File: src/rtl/hack_mem_pkg.sv
// Shared definitions for the instruction-ROM access path.
// Holds the default ROM geometry (32K x 16) and the debug dump FSM state encoding.
package hack_mem_pkg;

  localparam int ADDR_W_DEF = 15;
  localparam int DATA_W_DEF = 16;

  typedef enum logic [1:0] {
    ST_IDLE  = 2'd0,
    ST_FETCH = 2'd1,
    ST_OUT   = 2'd2,
    ST_DONE  = 2'd3
  } dbg_state_e;

endpackage

File: src/rtl/rom_dump_engine.sv
// Debug dump engine: walks a block of ROM words starting at a latched base
// address and presents each word on a valid/ready port.
//
// Ports:
//   clk, reset         system clock, synchronous active-high reset
//   dbg_start          start pulse; dbg_base/dbg_len sampled with it (IDLE only)
//   dbg_base, dbg_len  dump start address and word count
//   dbg_gnt            arbiter grant: rom_data belongs to dbg_addr this cycle
//   rom_data           combinational ROM output
//   dbg_req, dbg_addr  ROM request and address toward the arbiter
//   dbg_busy           dump in progress (FETCH, OUT, DONE)
//   dbg_valid/ready    output handshake, dbg_data the dumped word
//   dbg_done           one-cycle completion pulse
module rom_dump_engine
  import hack_mem_pkg::*;
#(
  parameter int ADDR_W = ADDR_W_DEF,
  parameter int DATA_W = DATA_W_DEF
) (
  input  logic              clk,
  input  logic              reset,
  input  logic              dbg_start,
  input  logic [ADDR_W-1:0] dbg_base,
  input  logic [ADDR_W:0]   dbg_len,
  input  logic              dbg_gnt,
  input  logic [DATA_W-1:0] rom_data,
  input  logic              dbg_ready,
  output logic              dbg_req,
  output logic [ADDR_W-1:0] dbg_addr,
  output logic              dbg_busy,
  output logic              dbg_valid,
  output logic [DATA_W-1:0] dbg_data,
  output logic              dbg_done
);

  dbg_state_e        r_state;
  logic [ADDR_W-1:0] r_base;
  logic [ADDR_W:0]   r_len;
  logic [ADDR_W:0]   r_cnt;
  logic              r_busy;
  logic              r_valid;
  logic              r_done;
  logic [DATA_W-1:0] r_data;
  logic [ADDR_W:0]   w_cnt_nxt;

  assign w_cnt_nxt = r_cnt + (ADDR_W+1)'(1);

  // Address arithmetic is ADDR_W wide so a dump running past the top wraps to 0.
  assign dbg_addr  = r_base + r_cnt[ADDR_W-1:0];
  assign dbg_req   = (r_state == ST_FETCH);
  assign dbg_busy  = r_busy;
  assign dbg_valid = r_valid;
  assign dbg_data  = r_data;
  assign dbg_done  = r_done;

  always_ff @(posedge clk) begin
    if (reset) begin
      r_state <= ST_IDLE;
      r_cnt   <= '0;
      r_busy  <= 1'b0;
      r_valid <= 1'b0;
      r_done  <= 1'b0;
      r_data  <= '0;
    end else begin
      r_done <= 1'b0;
      case (r_state)
        ST_IDLE: begin
          if (dbg_start) begin
            r_busy <= 1'b1;
            if (dbg_len != '0) begin
              r_base  <= dbg_base;
              r_len   <= dbg_len;
              r_cnt   <= '0;
              r_state <= ST_FETCH;
            end else begin
              // Empty dump: report completion without producing data.
              r_done  <= 1'b1;
              r_state <= ST_DONE;
            end
          end
        end
        ST_FETCH: begin
          if (dbg_gnt) begin
            r_data  <= rom_data;
            r_valid <= 1'b1;
            r_state <= ST_OUT;
          end
        end
        ST_OUT: begin
          if (dbg_ready) begin
            r_valid <= 1'b0;
            r_cnt   <= w_cnt_nxt;
            if (w_cnt_nxt == r_len) begin
              r_done  <= 1'b1;
              r_state <= ST_DONE;
            end else begin
              r_state <= ST_FETCH;
            end
          end
        end
        ST_DONE: begin
          r_busy  <= 1'b0;
          r_state <= ST_IDLE;
        end
        default: r_state <= ST_IDLE;
      endcase
    end
  end

endmodule

File: src/rtl/rom_arbiter.sv
// Shares the single-port combinational instruction ROM between the CPU fetch
// path (fixed priority) and the debug dump engine. A starvation counter forces
// a debug grant after STARVE_LIMIT consecutive denied debug cycles. CPU read
// data is registered: a grant at one edge yields cpu_valid/cpu_data after the next.
//
// Ports:
//   clk, reset              system clock, synchronous active-high reset
//   cpu_req/cpu_addr        CPU fetch request; cpu_gnt combinational accept
//   cpu_valid/cpu_data      registered CPU read response
//   dbg_start/base/len      dump control; dbg_busy, dbg_done status
//   dbg_valid/ready/data    dump output handshake
//   rom_addr/rom_data       ROM interface
module rom_arbiter
  import hack_mem_pkg::*;
#(
  parameter int ADDR_W       = ADDR_W_DEF,
  parameter int DATA_W       = DATA_W_DEF,
  parameter int STARVE_LIMIT = 8
) (
  input  logic              clk,
  input  logic              reset,
  input  logic              cpu_req,
  input  logic [ADDR_W-1:0] cpu_addr,
  output logic              cpu_gnt,
  output logic              cpu_valid,
  output logic [DATA_W-1:0] cpu_data,
  input  logic              dbg_start,
  input  logic [ADDR_W-1:0] dbg_base,
  input  logic [ADDR_W:0]   dbg_len,
  output logic              dbg_busy,
  output logic              dbg_valid,
  input  logic              dbg_ready,
  output logic [DATA_W-1:0] dbg_data,
  output logic              dbg_done,
  output logic [ADDR_W-1:0] rom_addr,
  input  logic [DATA_W-1:0] rom_data
);

  localparam int            SW    = $clog2(STARVE_LIMIT + 1);
  localparam logic [SW-1:0] LIMIT = SW'(STARVE_LIMIT);

  logic              w_dbg_req;
  logic [ADDR_W-1:0] w_dbg_addr;
  logic              w_force;
  logic              w_dbg_win;
  logic [SW-1:0]     r_starve;
  logic              r_cpu_valid;
  logic [DATA_W-1:0] r_cpu_data;

  rom_dump_engine #(
    .ADDR_W (ADDR_W),
    .DATA_W (DATA_W)
  ) u_dump (
    .clk       (clk),
    .reset     (reset),
    .dbg_start (dbg_start),
    .dbg_base  (dbg_base),
    .dbg_len   (dbg_len),
    .dbg_gnt   (w_dbg_win),
    .rom_data  (rom_data),
    .dbg_ready (dbg_ready),
    .dbg_req   (w_dbg_req),
    .dbg_addr  (w_dbg_addr),
    .dbg_busy  (dbg_busy),
    .dbg_valid (dbg_valid),
    .dbg_data  (dbg_data),
    .dbg_done  (dbg_done)
  );

  // CPU wins unless the debug engine has been starved long enough.
  assign w_force   = (r_starve == LIMIT);
  assign w_dbg_win = w_dbg_req && (!cpu_req || w_force);
  assign cpu_gnt   = cpu_req && !w_dbg_win;
  assign rom_addr  = w_dbg_win ? w_dbg_addr : cpu_addr;

  assign cpu_valid = r_cpu_valid;
  assign cpu_data  = r_cpu_data;

  // Starve counter saturates naturally: once at LIMIT a pending debug request wins and clears it.
  always_ff @(posedge clk) begin
    if (reset) begin
      r_starve <= '0;
    end else if (!w_dbg_req || w_dbg_win) begin
      r_starve <= '0;
    end else if (cpu_req && !w_force) begin
      r_starve <= r_starve + SW'(1);
    end
  end

  // CPU response stage: capture the ROM word at the grant edge.
  always_ff @(posedge clk) begin
    if (reset) begin
      r_cpu_valid <= 1'b0;
      r_cpu_data  <= '0;
    end else begin
      r_cpu_valid <= cpu_gnt;
      if (cpu_gnt) r_cpu_data <= rom_data;
    end
  end

endmodule

File: config.mk
export PLATFORM = asap7
export DESIGN_NAME = rom_arbiter
export DESIGN_NICKNAME = d
export VERILOG_FILES = /design/src/rtl/hack_mem_pkg.sv /design/src/rtl/rom_dump_engine.sv /design/src/rtl/rom_arbiter.sv
export SDC_FILE = /design/constraint.sdc
export NUM_CORES = 1
export LEC_CHECK = 0
export BUFFER_PORTS_ARGS = -buffer_cell BUFx2_ASAP7_75t_R
export CORE_ASPECT_RATIO = 1.2
export CORE_MARGIN = 3
export CORE_UTILIZATION = 40
export CORNER = WC
export DETAILED_ROUTE_END_ITERATION = 12
export PLACE_DENSITY = 0.65
export REMOVE_ABC_BUFFERS = 1
export SLEW_MARGIN = 20
export SYNTH_ARGS = -nofsm -noshare
export SYNTH_HDL_FRONTEND = slang
export SYNTH_SLANG_ARGS = --single-unit
File: constraint.sdc
# times in ps, capacitances in fF
create_clock -name clk -period 565 [get_ports clk]
set_clock_uncertainty 15 [all_clocks]
set_input_delay 28.25 -clock clk [delete_from_list [all_inputs] [get_ports clk]]
set_output_delay 28.25 -clock clk [all_outputs]
set_load 1 [all_outputs]
File: asap7_excerpts/config.mk
# From asap7/config.mk (excerpt)
# A value set with ?= is a default, which the design's own settings replace.
export DONT_USE_CELLS          = *x1p*_ASAP7* *xp*_ASAP7*
export DONT_USE_CELLS          += SDF* ICG*
export IO_PLACER_H             ?= M4
export IO_PLACER_V             ?= M5
export MIN_ROUTING_LAYER       ?= M2
export MIN_CLK_ROUTING_LAYER   ?= M4
export MAX_ROUTING_LAYER       ?= M7
File: asap7_excerpts/tech.lef
# From asap7/lef/asap7_tech_1x_201209.lef (excerpt)
LAYER M1
  TYPE ROUTING ;
  DIRECTION VERTICAL ;
  PITCH 0.036 ;
  WIDTH 0.018 ;
END M1
LAYER M2
  TYPE ROUTING ;
  DIRECTION HORIZONTAL ;
  WIDTH 0.018 ;
  PITCH 0.045 0.036 ;
END M2
LAYER M3
  TYPE ROUTING ;
  DIRECTION VERTICAL ;
  PITCH 0.036 ;
  WIDTH 0.018 ;
END M3
LAYER M4
  TYPE ROUTING ;
  DIRECTION HORIZONTAL ;
  PITCH 0.048 ;
  WIDTH 0.024 ;
END M4
LAYER M5
  TYPE ROUTING ;
  DIRECTION VERTICAL ;
  PITCH 0.048 ;
  WIDTH 0.024 ;
END M5
LAYER M6
  TYPE ROUTING ;
  DIRECTION HORIZONTAL ;
  PITCH 0.064 ;
  WIDTH 0.032 ;
END M6
LAYER M7
  TYPE ROUTING ;
  DIRECTION VERTICAL ;
  PITCH 0.064 ;
  WIDTH 0.032 ;
  TYPE ROUTING ;
  DIRECTION VERTICAL ;
END M7
# From asap7/lef/asap7sc7p5t_28_R_1x_220121a.lef (excerpt)
SITE asap7sc7p5t
  CLASS CORE ;
  SIZE 0.054 BY 0.270 ;
END asap7sc7p5t
File: asap7_excerpts/setRC.tcl
# From asap7/setRC.tcl (excerpt)
# Resistance in kohm and capacitance in fF, per um of wire. Final timing uses extracted values instead.
set_layer_rc -layer M2 -resistance 4.62311E-02 -capacitance 1.84542E-01
set_layer_rc -layer M3 -resistance 3.63251E-02 -capacitance 1.53955E-01
set_layer_rc -layer M4 -resistance 2.03083E-02 -capacitance 1.89434E-01
set_layer_rc -layer M5 -resistance 1.93005E-02 -capacitance 1.71593E-01
set_layer_rc -layer M6 -resistance 1.18619E-02 -capacitance 1.76146E-01
set_layer_rc -layer M7 -resistance 1.25311E-02 -capacitance 1.47030E-01
set_wire_rc -signal -resistance 3.23151E-02 -capacitance 1.73323E-01
set_wire_rc -clock -resistance 5.13971E-02 -capacitance 1.44549E-01
File: asap7_excerpts/cells.lib
/* An excerpt, not the whole library; the values are those that the flow read. Cells: for some kinds
   of gate, the type with the most instances after synthesis of the first run. Some cells of the
   worst setup path after layout of the first run are included. Some of that path's arcs have their
   delay table, in full. Of an arc's conditions, only those that set its delay on the path are kept.
   Further tables are examples, with their first few index points only. All files have the units and
   conditions of the first. Everything else is left out. */
/* asap7/lib/NLDM/asap7sc7p5t_AO_RVT_SS_nldm_211120.lib.gz */
library (asap7sc7p5t_AO_RVT_SS_nldm_211120) {
  delay_model : table_lookup;
  capacitive_load_unit (1,ff);
  leakage_power_unit : "1pW";
  time_unit : "1ps";
  voltage_unit : "1V";
  nom_temperature : 100;
  nom_voltage : 0.63;
  operating_conditions (PVT_0P63V_100C) {
    process : 1;
    temperature : 100;
    voltage : 0.63;
  }
  power_lut_template (power_template_7x7_x1) {
    variable_1 : input_transition_time;
    variable_2 : total_output_net_capacitance;
  }
  cell (AO21x1_ASAP7_75t_R) {
    area : 0.08748;
    leakage_power () {
      value : 1595.57;
    }
    pin (Y) {
      direction : output;
      function : "(A1 * A2) + (B)";
      internal_power () {
        related_pin : "B";
        when : "(!A1 * !A2)";
        rise_power (power_template_7x7_x1) {
          index_1 ("5, 10");
          index_2 ("0.72, 1.44, 2.88");
          values ( \
            "0.0825674, 0.085276, 0.087346", \
            "0.0801757, 0.0829891, 0.0852547" \
          );
        }
      }
    }
    pin (A1) {
      direction : input;
      capacitance : 0.514506;
    }
    pin (A2) {
      direction : input;
      capacitance : 0.528252;
    }
    pin (B) {
      direction : input;
      capacitance : 0.529141;
    }
  }
}
/* asap7/lib/NLDM/asap7sc7p5t_INVBUF_RVT_SS_nldm_220122.lib.gz */
library (asap7sc7p5t_INVBUF_RVT_SS_nldm_211120) {
  cell (BUFx2_ASAP7_75t_R) {
    area : 0.0729;
    leakage_power () {
      value : 1885.9;
    }
    pin (Y) {
      direction : output;
      function : "A";
    }
    pin (A) {
      direction : input;
      capacitance : 0.5065;
    }
  }
}
/* asap7/lib/NLDM/asap7sc7p5t_SEQ_RVT_SS_nldm_220123.lib */
library (asap7sc7p5t_SEQ_RVT_SS_nldm_220123) {
  power_lut_template (passive_power_template_7x1) {
    variable_1 : input_transition_time;
  }
  cell (DFFHQNx1_ASAP7_75t_R) {
    area : 0.2916;
    leakage_power () {
      value : 3148.24;
    }
    pin (QN) {
      direction : output;
      function : "IQN";
    }
    pin (CLK) {
      direction : input;
      capacitance : 0.446638;
      internal_power () {
        when : "(!D * !QN)";
        fall_power (passive_power_template_7x1) {
          index_1 ("5, 10");
          values ( \
            "0.451302, 0.449199" \
          );
        }
      }
    }
    pin (D) {
      direction : input;
      capacitance : 0.524726;
    }
    ff (IQN,IQNN) {
      clocked_on : "CLK";
      next_state : "!D";
    }
  }
}
/* asap7/lib/NLDM/asap7sc7p5t_SIMPLE_RVT_SS_nldm_211120.lib.gz */
library (asap7sc7p5t_SIMPLE_RVT_SS_nldm_211120) {
  lu_table_template (delay_template_7x7_x1) {
    variable_1 : input_net_transition;
    variable_2 : total_output_net_capacitance;
  }
  cell (AND4x1_ASAP7_75t_R) {
    area : 0.10206;
    pin (Y) {
      direction : output;
      function : "(A * B * C * D)";
      timing () {
        related_pin : "B";
        timing_sense : positive_unate;
        timing_type : combinational;
        cell_fall (delay_template_7x7_x1) {
          index_1 ("5, 10, 20, 40, 80, 160, 320");
          index_2 ("0.72, 1.44, 2.88, 5.76, 11.52, 23.04, 46.08");
          values ( \
            "21.6034, 25.6293, 32.9361, 47.0276, 74.9529, 130.654, 241.965", \
            "23.4197, 27.4384, 34.7669, 48.8725, 76.7992, 132.502, 243.806", \
            "27.0695, 31.1112, 38.4477, 52.5614, 80.4882, 136.194, 247.513", \
            "33.3366, 37.4677, 44.839, 58.9831, 86.9326, 142.658, 253.956", \
            "41.7653, 46.0759, 53.7013, 67.9761, 95.9773, 151.668, 262.98", \
            "52.3759, 57.0973, 65.0396, 79.4439, 107.56, 163.403, 274.653", \
            "64.7381, 70.0722, 78.52, 93.3858, 121.385, 177.277, 288.749" \
          );
        }
      }
    }
    pin (A) {
      direction : input;
      capacitance : 0.553061;
    }
    pin (B) {
      direction : input;
      capacitance : 0.510941;
    }
    pin (C) {
      direction : input;
      capacitance : 0.507309;
    }
    pin (D) {
      direction : input;
      capacitance : 0.526481;
    }
  }
  cell (MAJx2_ASAP7_75t_R) {
    area : 0.13122;
    pin (Y) {
      direction : output;
      function : "(A * B) + (A * C) + (B * C)";
      timing () {
        related_pin : "C";
        timing_sense : positive_unate;
        timing_type : combinational;
        when : "(!A * B)";
        cell_fall (delay_template_7x7_x1) {
          index_1 ("5, 10, 20, 40, 80, 160, 320");
          index_2 ("1.44, 2.88, 5.76, 11.52, 23.04, 46.08, 92.16");
          values ( \
            "40.892, 46.3358, 55.2101, 70.5393, 99.1305, 155.212, 266.898", \
            "42.5983, 48.054, 56.9269, 72.2497, 100.85, 156.93, 268.613", \
            "45.5792, 51.0205, 59.9099, 75.2304, 103.833, 159.921, 271.606", \
            "50.9122, 56.3438, 65.2047, 80.5372, 109.147, 165.239, 276.917", \
            "59.708, 65.3224, 74.3325, 89.5988, 118.186, 174.247, 285.928", \
            "71.9974, 77.8851, 87.4384, 103.326, 132.225, 188.419, 300.038", \
            "87.7974, 94.3095, 104.759, 121.036, 150.263, 206.916, 318.54" \
          );
        }
      }
    }
    pin (A) {
      direction : input;
      capacitance : 0.55588;
    }
    pin (B) {
      direction : input;
      capacitance : 1.04623;
    }
    pin (C) {
      direction : input;
      capacitance : 0.882621;
    }
  }
}
* Word-level counts from Yosys, hierarchy flattened
Index checks and enable logic that the tools add are counted.
Word-level totals: bits in registers 89, bits of input ports 67, output and inout bits 52, logic and storage cells 66
Cells by class: add/subtract/negate cells 3, equal/unequal tests 9, mux-type cells 21, bitwise operators 1, reductions and logical operators 21
Operators by type and width (number):
- 16-bit two-way mux | 3
- 16-bit case mux with 2 select lines | 1
- 16-bit by 1-bit adder with 16-bit output, second input constant | 1
- 16-bit equality test | 1
- 16-bit nonzero test | 1
- 15-bit adder | 1
- 15-bit two-way mux | 1
- 2-bit two-way mux | 5
- 2-bit case mux with 4 select lines | 1
- 4-bit AND reduction | 2
- 1-bit two-way mux | 7
- 1-bit case mux with 2 select lines | 3
- 3-bit AND reduction | 2
- 2-bit nonzero test | 3
- 4-bit by 1-bit adder with 4-bit output, second input constant | 1
- 2-bit equality test, second input constant | 2
- 4-bit equality test, second input constant | 1
- 1-bit zero test | 4
- 2-bit by 1-bit inequality test with 1-bit output, second input constant | 2
- 2-bit inequality test, second input constant | 2
- 2-bit AND reduction | 2
- 1-bit logical AND | 3
- 2-bit by 1-bit equality test with 1-bit output, second input constant | 1
- 2-bit zero test | 1
- other kinds (3) | 4

* Depth between registers and ports, before layout
Gate-level depths: netlist of the first run.
depth in word-level cells 5, gate-level depth with buffers 13, mapped depth without buffers 12

* Cells and area by module
From an unflattened synthesis of the first run, not the netlist that was laid out.
Second synthesis, totals: cell total of the unflattened synthesis 676, area, all modules 83.995 µm²
Modules (own cells, without submodules):
- rom_dump_engine | times used 1, cells an instance 521, area an instance 65.464 µm², sequential area each 19.829 µm²
- rom_arbiter | times used 1, cells an instance 155, area an instance 18.531 µm², sequential area each 6.124 µm²

* Worst setup path after synthesis of the first run
OpenSTA, ideal clock, no wires.
path kind register -> output, from register u_dump.r_cnt[1], to output rom_addr[11], arrival time 580.6 ps, data required time 521.8 ps, path slack -58.8 ps, stages on the path, launching flop included 13, buffers on the path 0, cells stage by stage DFFHQNx1 > INVx1 > FAx1 > INVx1 > FAx1 > OAI21x1 > AO221x1 > NAND2x1 > OA211x2 > OA22x2 > AO21x1 > XNOR2x2 > AO21x1
On the way: longest elaborated chain between the ends 2
RTL lines:
- from (decl) | RTL line rom_dump_engine.sv:39 | logic [ADDR_W:0] r_cnt;
- from (signal assigned) | RTL line rom_dump_engine.sv:92 | r_cnt <= w_cnt_nxt;
- 15-bit adder | RTL line rom_dump_engine.sv:49 | assign dbg_addr = r_base + r_cnt[ADDR_W-1:0];
- 15-bit two-way mux | RTL line rom_arbiter.sv:74 | assign rom_addr = w_dbg_win ? w_dbg_addr : cpu_addr;
- to (decl) | RTL line rom_arbiter.sv:35 | output logic [ADDR_W-1:0] rom_addr,
Every way passes these cells.

* Final worst setup path of the first run
from register u_dump.r_base[0], to output rom_addr[14]
On the way: longest elaborated chain between the ends 2
RTL lines:
- from (decl) | RTL line rom_dump_engine.sv:37 | logic [ADDR_W-1:0] r_base;
- from (signal assigned) | RTL line rom_dump_engine.sv:71 | r_base <= dbg_base;
- 15-bit adder | RTL line rom_dump_engine.sv:49
- 15-bit two-way mux | RTL line rom_arbiter.sv:74
Every way passes these cells.

* Cells and area after synthesis of the first run, for the excerpt's cell types
Instances and area:
- DFFHQNx1 | number 89, area of all instances 25.952 µm²
- AO21x1 | number 85, area of all instances 7.436 µm²
- BUFx2 | number 75, area of all instances 5.468 µm²
- MAJx2 | number 8, area of all instances 1.050 µm²
- AND4x1 | number 4, area of all instances 0.408 µm²
- types not in the excerpt (33) | number 388, area of all instances 38.418 µm²
- total | number 649, area of all instances 78.732 µm²

* Slew, load and delay along the final worst setup path of the first run
Extracted parasitics: loads include the wires, and delays are computed at the effective capacitance, not at the whole load.
Start of the path: path kind register -> output, clock arrival at the launching flip-flop 98.0 ps
Arc by arc:
- DFFHQNx1 | arc CLK to QN, edge in and out rise to fall, wire delay to the input 0.0 ps, slew at the input 46.2 ps, output load 1.69 fF, arc delay 93.3 ps, output arrival 191.4 ps
- NOR2x1 | arc A to Y, edge in and out fall to rise, wire delay to the input 0.2 ps, slew at the input 43.1 ps, output load 1.66 fF, arc delay 29.9 ps, output arrival 221.4 ps
- FAx1 | arc CI to CON, edge in and out rise to fall, wire delay to the input 0.2 ps, slew at the input 37.0 ps, output load 1.70 fF, arc delay 39.4 ps, output arrival 261.0 ps
- BUFx3 | arc A to Y, edge in and out fall to fall, wire delay to the input 0.3 ps, slew at the input 51.4 ps, output load 1.12 fF, arc delay 39.3 ps, output arrival 300.6 ps
- MAJx2 | arc B to Y, edge in and out fall to fall, wire delay to the input 0.1 ps, slew at the input 12.8 ps, output load 1.03 fF, arc delay 44.1 ps, output arrival 344.8 ps
- MAJx2 | arc C to Y, edge in and out fall to fall, wire delay to the input 0.1 ps, slew at the input 17.4 ps, output load 1.16 fF, arc delay 43.7 ps, output arrival 388.6 ps
- OA211x2 | arc A1 to Y, edge in and out fall to fall, wire delay to the input 0.1 ps, slew at the input 19.2 ps, output load 2.09 fF, arc delay 54.7 ps, output arrival 443.4 ps
- MAJx2 | arc C to Y, edge in and out fall to fall, wire delay to the input 0.3 ps, slew at the input 27.8 ps, output load 1.52 fF, arc delay 47.9 ps, output arrival 491.7 ps
- MAJx2 | arc C to Y, edge in and out fall to fall, wire delay to the input 0.1 ps, slew at the input 19.4 ps, output load 1.37 fF, arc delay 45.1 ps, output arrival 536.9 ps
- AO222x2 | arc C1 to Y, edge in and out fall to fall, wire delay to the input 0.1 ps, slew at the input 18.9 ps, output load 1.62 fF, arc delay 64.8 ps, output arrival 601.8 ps
- AND4x1 | arc B to Y, edge in and out fall to fall, wire delay to the input 0.2 ps, slew at the input 26.6 ps, output load 0.66 fF, arc delay 28.8 ps, output arrival 630.8 ps
- OR3x1 | arc A to Y, edge in and out fall to fall, wire delay to the input 0.1 ps, slew at the input 12.3 ps, output load 0.66 fF, arc delay 41.0 ps, output arrival 671.9 ps
- BUFx3 | arc A to Y, edge in and out fall to fall, wire delay to the input 0.0 ps, slew at the input 17.9 ps, output load 1.64 fF, arc delay 29.7 ps, output arrival 701.6 ps
End of the path: arrival time 702.0 ps, data required time 521.8 ps, path slack -180.2 ps

==> results of run 1 <==
==> metrics by stage <==
step	util	TNS (ps)	std cells	cell area [um2]	worst slack [ps]
2_1_floorplan	-	-5418	571	72.91	-120.1
3_3_place_gp	0.4675	-422.8	871	90.08	-70.77
3_5_place_dp	0.4675	-469.6	871	90.08	-74.65
4_1_cts	0.5321	-1667	1022	102.5	-189.3
5_1_grt	0.5384	-2014	1034	103.8	-204.3
6_report	0.5384	-1651	1034	103.8	-180.2
==> final cells by class <==
cell class	instances	area [um2]	area share
Timing Repair Buffer	335	25.05	0.2414
Clock inverter	7	1.327	0.01279
Tap cell	112	3.266	0.03148
Multi-Input combinational cell	416	44.31	0.4271
Clock buffer	9	0.9185	0.008853
Sequential cell	89	25.95	0.2501
Inverter	66	2.931	0.02825
==> state kept, by name (all words and copies together), names as in the netlist <==
signal and cells:
u_dump.dbg_data 16, u_dump.r_len 16, u_dump.r_cnt 16, u_dump.r_state 2, u_dump.dbg_busy 1, cpu_data 16, u_dump.dbg_done 1, u_dump.r_base 15
cpu_valid 1, u_dump.dbg_valid 1, r_starve 4
==> cells by family after synthesis <==
group	synth area share
AO/OA/AOI/OAI	0.2426
AND/OR/NAND/NOR	0.2089
buffers and inverters	0.1106
flip-flops	0.3296
XOR/XNOR	0.08981
adder cells (fa/ha/maj)	0.01852
==> worst max-delay path: stages, from the launching register on <==
cell and delay, ps:
DFFHQNx1 93, NOR2x1 30, FAx1 39, BUFx3 39, MAJx2 44, MAJx2 44, OA211x2 55, MAJx2 48
MAJx2 45, AO222x2 65, AND4x1 29, OR3x1 41, BUFx3 30
==> timing repair <==
| action | 4_1_cts | 5_1_grt |
|---|---|---|
| setup endpoints to repair | 17 | 19 |
| gates resized for setup | 16 | 18 |
| setup buffers | 3 | 12 |
| hold buffers | 133 | 0 |
| hold endpoints to repair | 75 | 0 |
| pin swaps | 9 | 20 |
==> cells in the mapped netlist (2+ instances only) <==
| master | count |
|---|---|
| OA21x2 | 20 |
| NOR2x1 | 48 |
| AO221x1 | 3 |
| INVx1 | 66 |
| XNOR2x2 | 26 |
| NOR3x1 | 2 |
| AOI211x1 | 3 |
| AO21x1 | 85 |
| OR2x2 | 30 |
| OAI22x1 | 2 |
| NAND3x1 | 2 |
| OAI21x1 | 8 |
| AND5x1 | 2 |
| OR4x1 | 9 |
| AND2x2 | 26 |
| AOI21x1 | 11 |
| AO32x1 | 3 |
| AND3x1 | 13 |
| FAx1 | 2 |
| OR3x1 | 24 |
| OA22x2 | 2 |
| MAJx2 | 8 |
| NAND2x1 | 18 |
| AND4x1 | 4 |
| XOR2x2 | 17 |
| DFFHQNx1 | 89 |
| BUFx2 | 75 |
| AOI22x1 | 4 |
| OR5x1 | 2 |
| OA211x2 | 37 |
==> per-layer routing <==
metal,global-route usage,vias to the layer above,part of all wire
M6,0,0,0
M2,0.1227,3394,0.38
M7,0,-,0
M4,0.02847,57,0.11
M5,0.02288,0,0.048
M3,0.1121,318,0.46
M1,-,2671,-
==> worst min-delay path by stage <==
stage / startpoint / end
floorplan: reset / u_dump.r_cnt[11]$_SDFFE_PP0P_
global placement: dbg_base[9] / u_dump.r_base[9]$_DFFE_PP_
detailed placement: dbg_base[5] / u_dump.r_base[5]$_DFFE_PP_
CTS: dbg_ready / u_dump.dbg_done$_SDFF_PP0_
global route: dbg_ready / u_dump.dbg_done$_SDFF_PP0_
finish: dbg_start / u_dump.r_state[1]$_SDFFE_PP0P_
==> power by group <==
group	switching, W	leakage (nW)	internal (W)	total [W]
registers	0.0000189	248	0.000177	0.000196
clock network	0.0000584	27.5	0.0000295	0.0000880
logic	0.0000635	1040	0.0000985	0.000163
total	0.000141	1310	0.000305	0.000447
==> flow_metrics.py, run 1 <==
metrics = {
    "worst_setup_path": {
        "r2r_start": "u_dump.r_cnt[0]$_SDFFE_PP0P_",
        "critPathMaxFanout": 2,
        "critPathLaunch": "u_dump.r_base[0]$_DFFE_PP_",
        "cp.arrival_ps": 702,
        "worstSetupEndpoint": "rom_addr[14]",
        "criticalPathCategory": "reg -> out",
        "worst_setup_path_start_kind": "flop",
        "cp.required_ps": 522,
        "regToRegSetupSlack_ps": -74,
        "endpoint_kind": "primary output",
        "rr_endpoint": "u_dump.dbg_done$_SDFF_PP0_",
        "worst-r2r-cell-count": 10,
    },
    "cells_and_area": {
        "syn2layout_area_growth_pct": 31.78,
        "final_cell_mix": "BUFx2, DFFHQNx1, AO21x1, INVx1, NOR2x1",
        "nFillCells": 981,
        "final_common_cell": "BUFx2",
        "antenna_cells": 0,
        "final_nets": 986,
        "drive_above_1_share": 0.5694,
    },
    "detailed_routing": {
        "drtPass1Iterations": 4,
        "wl_per_cell_um": 1.934,
        "finalWirelength_um": 2000,
        "detail_route.drc_violations": 0,
        "vias": 6440,
        "m4_wirelength_um": 224,
        "via_per_inst": 6.228,
        "dr_wl_m3_um": 914,
        "wirelength_m2_um": 765,
        "drt_iter0_drc": 95,
        "final_antenna_net_count": 0,
    },
    "logic_synthesis": {
        "yosysWarnings": 1,
        "ys_types": 38,
        "ys_ff_latch": 89,
        "netlist_area_um2": 78.73,
        "yosysTopAreaCell": "DFFHQNx1",
        "synth_area_leaders": "DFFHQNx1, AO21x1, BUFx2, OA211x2, NOR2x1",
        "synth_top_area_share": 0.3296,
        "syn_inst": 649,
        "async_reset_ff_frac": 0,
        "syn_avg_cell_area_um2": 0.1213,
        "ys.flop_type": "DFFHQNx1",
        "yosysSeqAreaShare": 0.3296,
    },
    "clocking": {
        "clk_latency_ps": 98,
        "clock_sinks": 89,
        "cts_tree": "done",
        "clkSlewWorstSetupHoldPaths_ps": 47,
        "cts_buffer_depth": 2,
        "cts_max_level": 3,
        "cts_buffers": 9,
        "cts-root-buf": "BUFx4",
    },
    "sta": {
        "rsz0062_at_grt": "true",
        "final-setup-viol-count": 17,
        "holdWs_ps": 7.961,
        "setup_ws_ps": -180.2,
        "final_max_slew_viol_count": 0,
        "maxSlewHeadroom": 0.2673,
        "tightest_slew_ps": 234.5,
        "period_minus_slack_ps": 745.2,
        "hold_viol_final": 0,
        "fin_crit_sh": 1.319,
        "fmax_ghz": 1.342,
    },
    "grt": {
        "grt_overflow_total": 0,
        "grt_pass1_wl_um": 3035,
        "grt_usage": 0.05847,
        "grt_max_degree": 51,
        "grt_pass1_vias": 6144,
    },
    "flow_run": {
        "drv_cap": 0,
    },
    "floorplan": {
        "start_util": 0.4086,
        "io_pins": 119,
        "die_w_um": 18.81,
        "core_um2": 192.7,
        "die_h_um": 21.37,
        "rows": 56,
        "die_area_um2": 401.9,
    },
    "worst_hold_path": {
        "min_path_type": "in -> reg",
        "hold_depth": 5,
    },
    "place": {
        "gp_congestion": 0.5668,
        "port_buffers": 118,
        "dp_hpwl_um": 1511,
    },
    "pwr": {
        "power.total_w": 0.0004470,
        "power_density_nw_per_um2": 4308,
        "leakage_nw": 1315,
        "ir_worst_vdd_mv": 1.302,
    },
    "outcome": {
        "status": "complete, but fails checks",
        "violations": "negative setup slack",
    },
}
Note: power is estimated with default switching activity, not from simulation.
==> inputs of run 2 (changes only) <==
Settings changed: ABC_AREA set to 1.
==> run 2 against run 1 <==
  * The run still ends with negative setup slack unresolved
  * Worst setup slack improved by 68 ps
  * Total power rose by 21%
  * Core utilization is 1.6 points higher
  * Cell area rose by 0.31%
  * Register-to-register slack improved by 89 ps
  * Sequential share of layout area fell by 0.077 points
  * Combinational power grew 20%
  * Critical endpoint is now rom_addr[12]
==> flow_metrics.py, run 2 <==
metrics = {
    "outcome": {
        "status": "complete, but fails checks",
        "violations": "negative setup slack",
    },
    "logic_synthesis": {
        "ys_types": 33,
        "yosysMostFrequentCell": "DFFHQNx1",
        "netlist_area_um2": 77.32,
        "yosysTopAreaCell": "DFFHQNx1",
        "synth_top_area_share": 0.3357,
        "yosysSeqAreaShare": 0.3357,
        "async_reset_ff_frac": 0,
        "syn_avg_cell_area_um2": 0.1197,
        "ys.flop_type": "DFFHQNx1",
        "yosysWarnings": 1,
        "ys_ff_latch": 89,
        "synth_area_leaders": "DFFHQNx1, NOR2x1, AO21x1, OA21x2, XOR2x2",
        "syn_inst": 646,
        "synth_commonest_cells": "DFFHQNx1, INVx1, NOR2x1",
    },
    "worst_setup_path": {
        "cp.required_ps": 522,
        "endpoint_kind": "primary output",
        "worst_setup_path_start_kind": "flop",
        "critPathMaxFanout": 3,
        "cp.arrival_ps": 634,
        "criticalPathCategory": "reg -> out",
    },
    "cells_and_area": {
        "final_util": 0.5546,
        "final_common_cell": "BUFx2",
        "antenna_cells": 0,
        "drive_above_1_share": 0.5300,
        "syn2layout_area_growth_pct": 34.60,
        "multi_input_area_um2": 44.02,
        "final_cell_mix": "BUFx2, DFFHQNx1, INVx1, NOR2x1, AO21x1",
        "seqCellArea_um2": 25.95,
        "postLayoutCellArea_um2": 104.1,
        "final_nets": 996,
        "instances_no_fill": 1042,
        "nFillCells": 1000,
    },
    "detailed_routing": {
        "wl_per_cell_um": 1.845,
        "dr_wl_m3_um": 856,
        "via_per_inst": 6.023,
        "detail_route.drc_violations": 0,
        "wirelength_m2_um": 741,
        "drtPass1Iterations": 4,
        "final_antenna_net_count": 0,
        "vias": 6276,
        "drt_iter0_drc": 85,
        "finalWirelength_um": 1922,
        "m4_wirelength_um": 195,
    },
    "pwr": {
        "ir_worst_vdd_mv": 1.464,
        "power_density_nw_per_um2": 5204,
        "leakage_nw": 1352,
    },
    "clocking": {
        "clkSlewWorstSetupHoldPaths_ps": 44,
        "cts_buffer_depth": 2,
        "cts-root-buf": "BUFx4",
        "clock_sinks": 89,
        "cts_tree": "done",
        "cts_buffers": 9,
        "clk_latency_ps": 99,
        "cts_max_level": 3,
    },
    "grt": {
        "grt_pass1_wl_um": 2945,
        "grt_pass1_vias": 6050,
        "grt_overflow_total": 0,
        "grt_usage": 0.05711,
        "grt_max_degree": 50,
    },
    "sta": {
        "period_minus_slack_ps": 677.5,
        "tightest_slew_ps": 231.2,
        "final_max_slew_viol_count": 0,
        "rsz0062_at_grt": "true",
        "fin_crit_sh": 1.199,
        "final-setup-viol-count": 11,
        "setup_ws_ps": -112.5,
        "holdWs_ps": 6.651,
        "hold_viol_final": 0,
        "maxSlewHeadroom": 0.2774,
        "fmax_ghz": 1.476,
    },
    "flow_run": {
        "drv_cap": 0,
    },
    "place": {
        "dp_cells": 855,
        "port_buffers": 118,
        "gp_congestion": 0.5327,
        "dp_hpwl_um": 1449,
        "place_ws_ps": -6.305,
        "placed_area_um2": 87.79,
    },
    "floorplan": {
        "rows": 55,
        "die_h_um": 21.23,
        "start_util": 0.4120,
        "die_w_um": 18.69,
        "core_um2": 187.6,
        "die_area_um2": 396.8,
        "io_pins": 119,
    },
    "worst_hold_path": {
        "min_path_type": "in -> reg",
    },
}
-- run 2: repair_timing --
item / in CTS / in global routing
gates resized for setup: 12 / 11
hold buffers: 148 / 2
setup buffers: 9 / 13
endpoints found under the hold margin: 73 / 2
cloned: 1 / 1
pin swaps: 9 / 7
setup endpoints to repair: 18 / 19
-- run 2: cell type report --
cell class / instances / share of cell area
clock inverters: 3 / 0.004903
flip-flops and latches: 89 / 0.2494
multi-input cells: 423 / 0.4229
repair buffers: 313 / 0.2261
inverters: 90 / 0.03937
well taps: 110 / 0.03082
repair inverters: 1 / 0.0008406
clock buffers: 13 / 0.02564
-- run 2: per-stage QoR --
stage / setup TNS [ps] / total power, W
6_report: -930.6 / 0.0005416
5_1_grt: -1302 / 0.0005606
4_1_cts: -884.0 / 0.0005403
3_5_place_dp: -14.16 / 0.0003773
3_3_place_gp: -6.011 / 0.0003752
2_1_floorplan: -9079 / 0.0003416
-- run 2: path summary, 6_finish.rpt --
kind / cells after the start / slack, ps / end / from
max reg2reg: 12 / 14 / u_dump.dbg_done$_SDFF_PP0_ / u_dump.r_cnt[0]$_SDFFE_PP0P_
max: 14 / -113 / rom_addr[12] / u_dump.r_base[0]$_DFFE_PP_
min: 4 / 7 / u_dump.dbg_busy$_SDFFE_PP0P_ / dbg_start
min reg2reg: 2 / 89 / r_starve[2]$_SDFFE_PP0P_ / r_starve[2]$_SDFFE_PP0P_
-- run 2: report_power, final --
group / total [W] / switching (W) / internal [W]
clock network: 0.000137 / 0.0000559 / 0.0000807
registers: 0.000209 / 0.0000211 / 0.000187
logic: 0.000196 / 0.0000845 / 0.000111
total: 0.000542 / 0.000161 / 0.000379
-- run 2: critical path, stage by stage (launching register included) --
cell	delay, ps
DFFHQNx1	90
NOR2x1	31
FAx1	35
INVx1	31
BUFx2	36
BUFx3	25
OA21x2	25
OAI22x1	25
OA21x2	44
INVx2	12
AO21x2	42
AO21x1	36
XOR2x2	48
AO21x1	26
BUFx3	27
-- run 2: cells by family after synthesis --
family,after synthesis,synth area share
compound gates,165,0.2169
xor+xnor,33,0.06845
fa+ha+maj,3,0.006977
buf+inv,134,0.09674
flops,89,0.3357
simple gates,222,0.2753
-- run 2: routing by layer --
| metal | up-vias | global-route usage | share of wire |
|---|---|---|---|
| M1 | 2620 | - | - |
| M2 | 3288 | 0.1182 | 0.39 |
| M3 | 296 | 0.1074 | 0.45 |
| M4 | 72 | 0.02507 | 0.10 |
| M5 | 0 | 0.02938 | 0.066 |
| M6 | 0 | 0 | 0 |
| M7 | - | 0 | 0 |
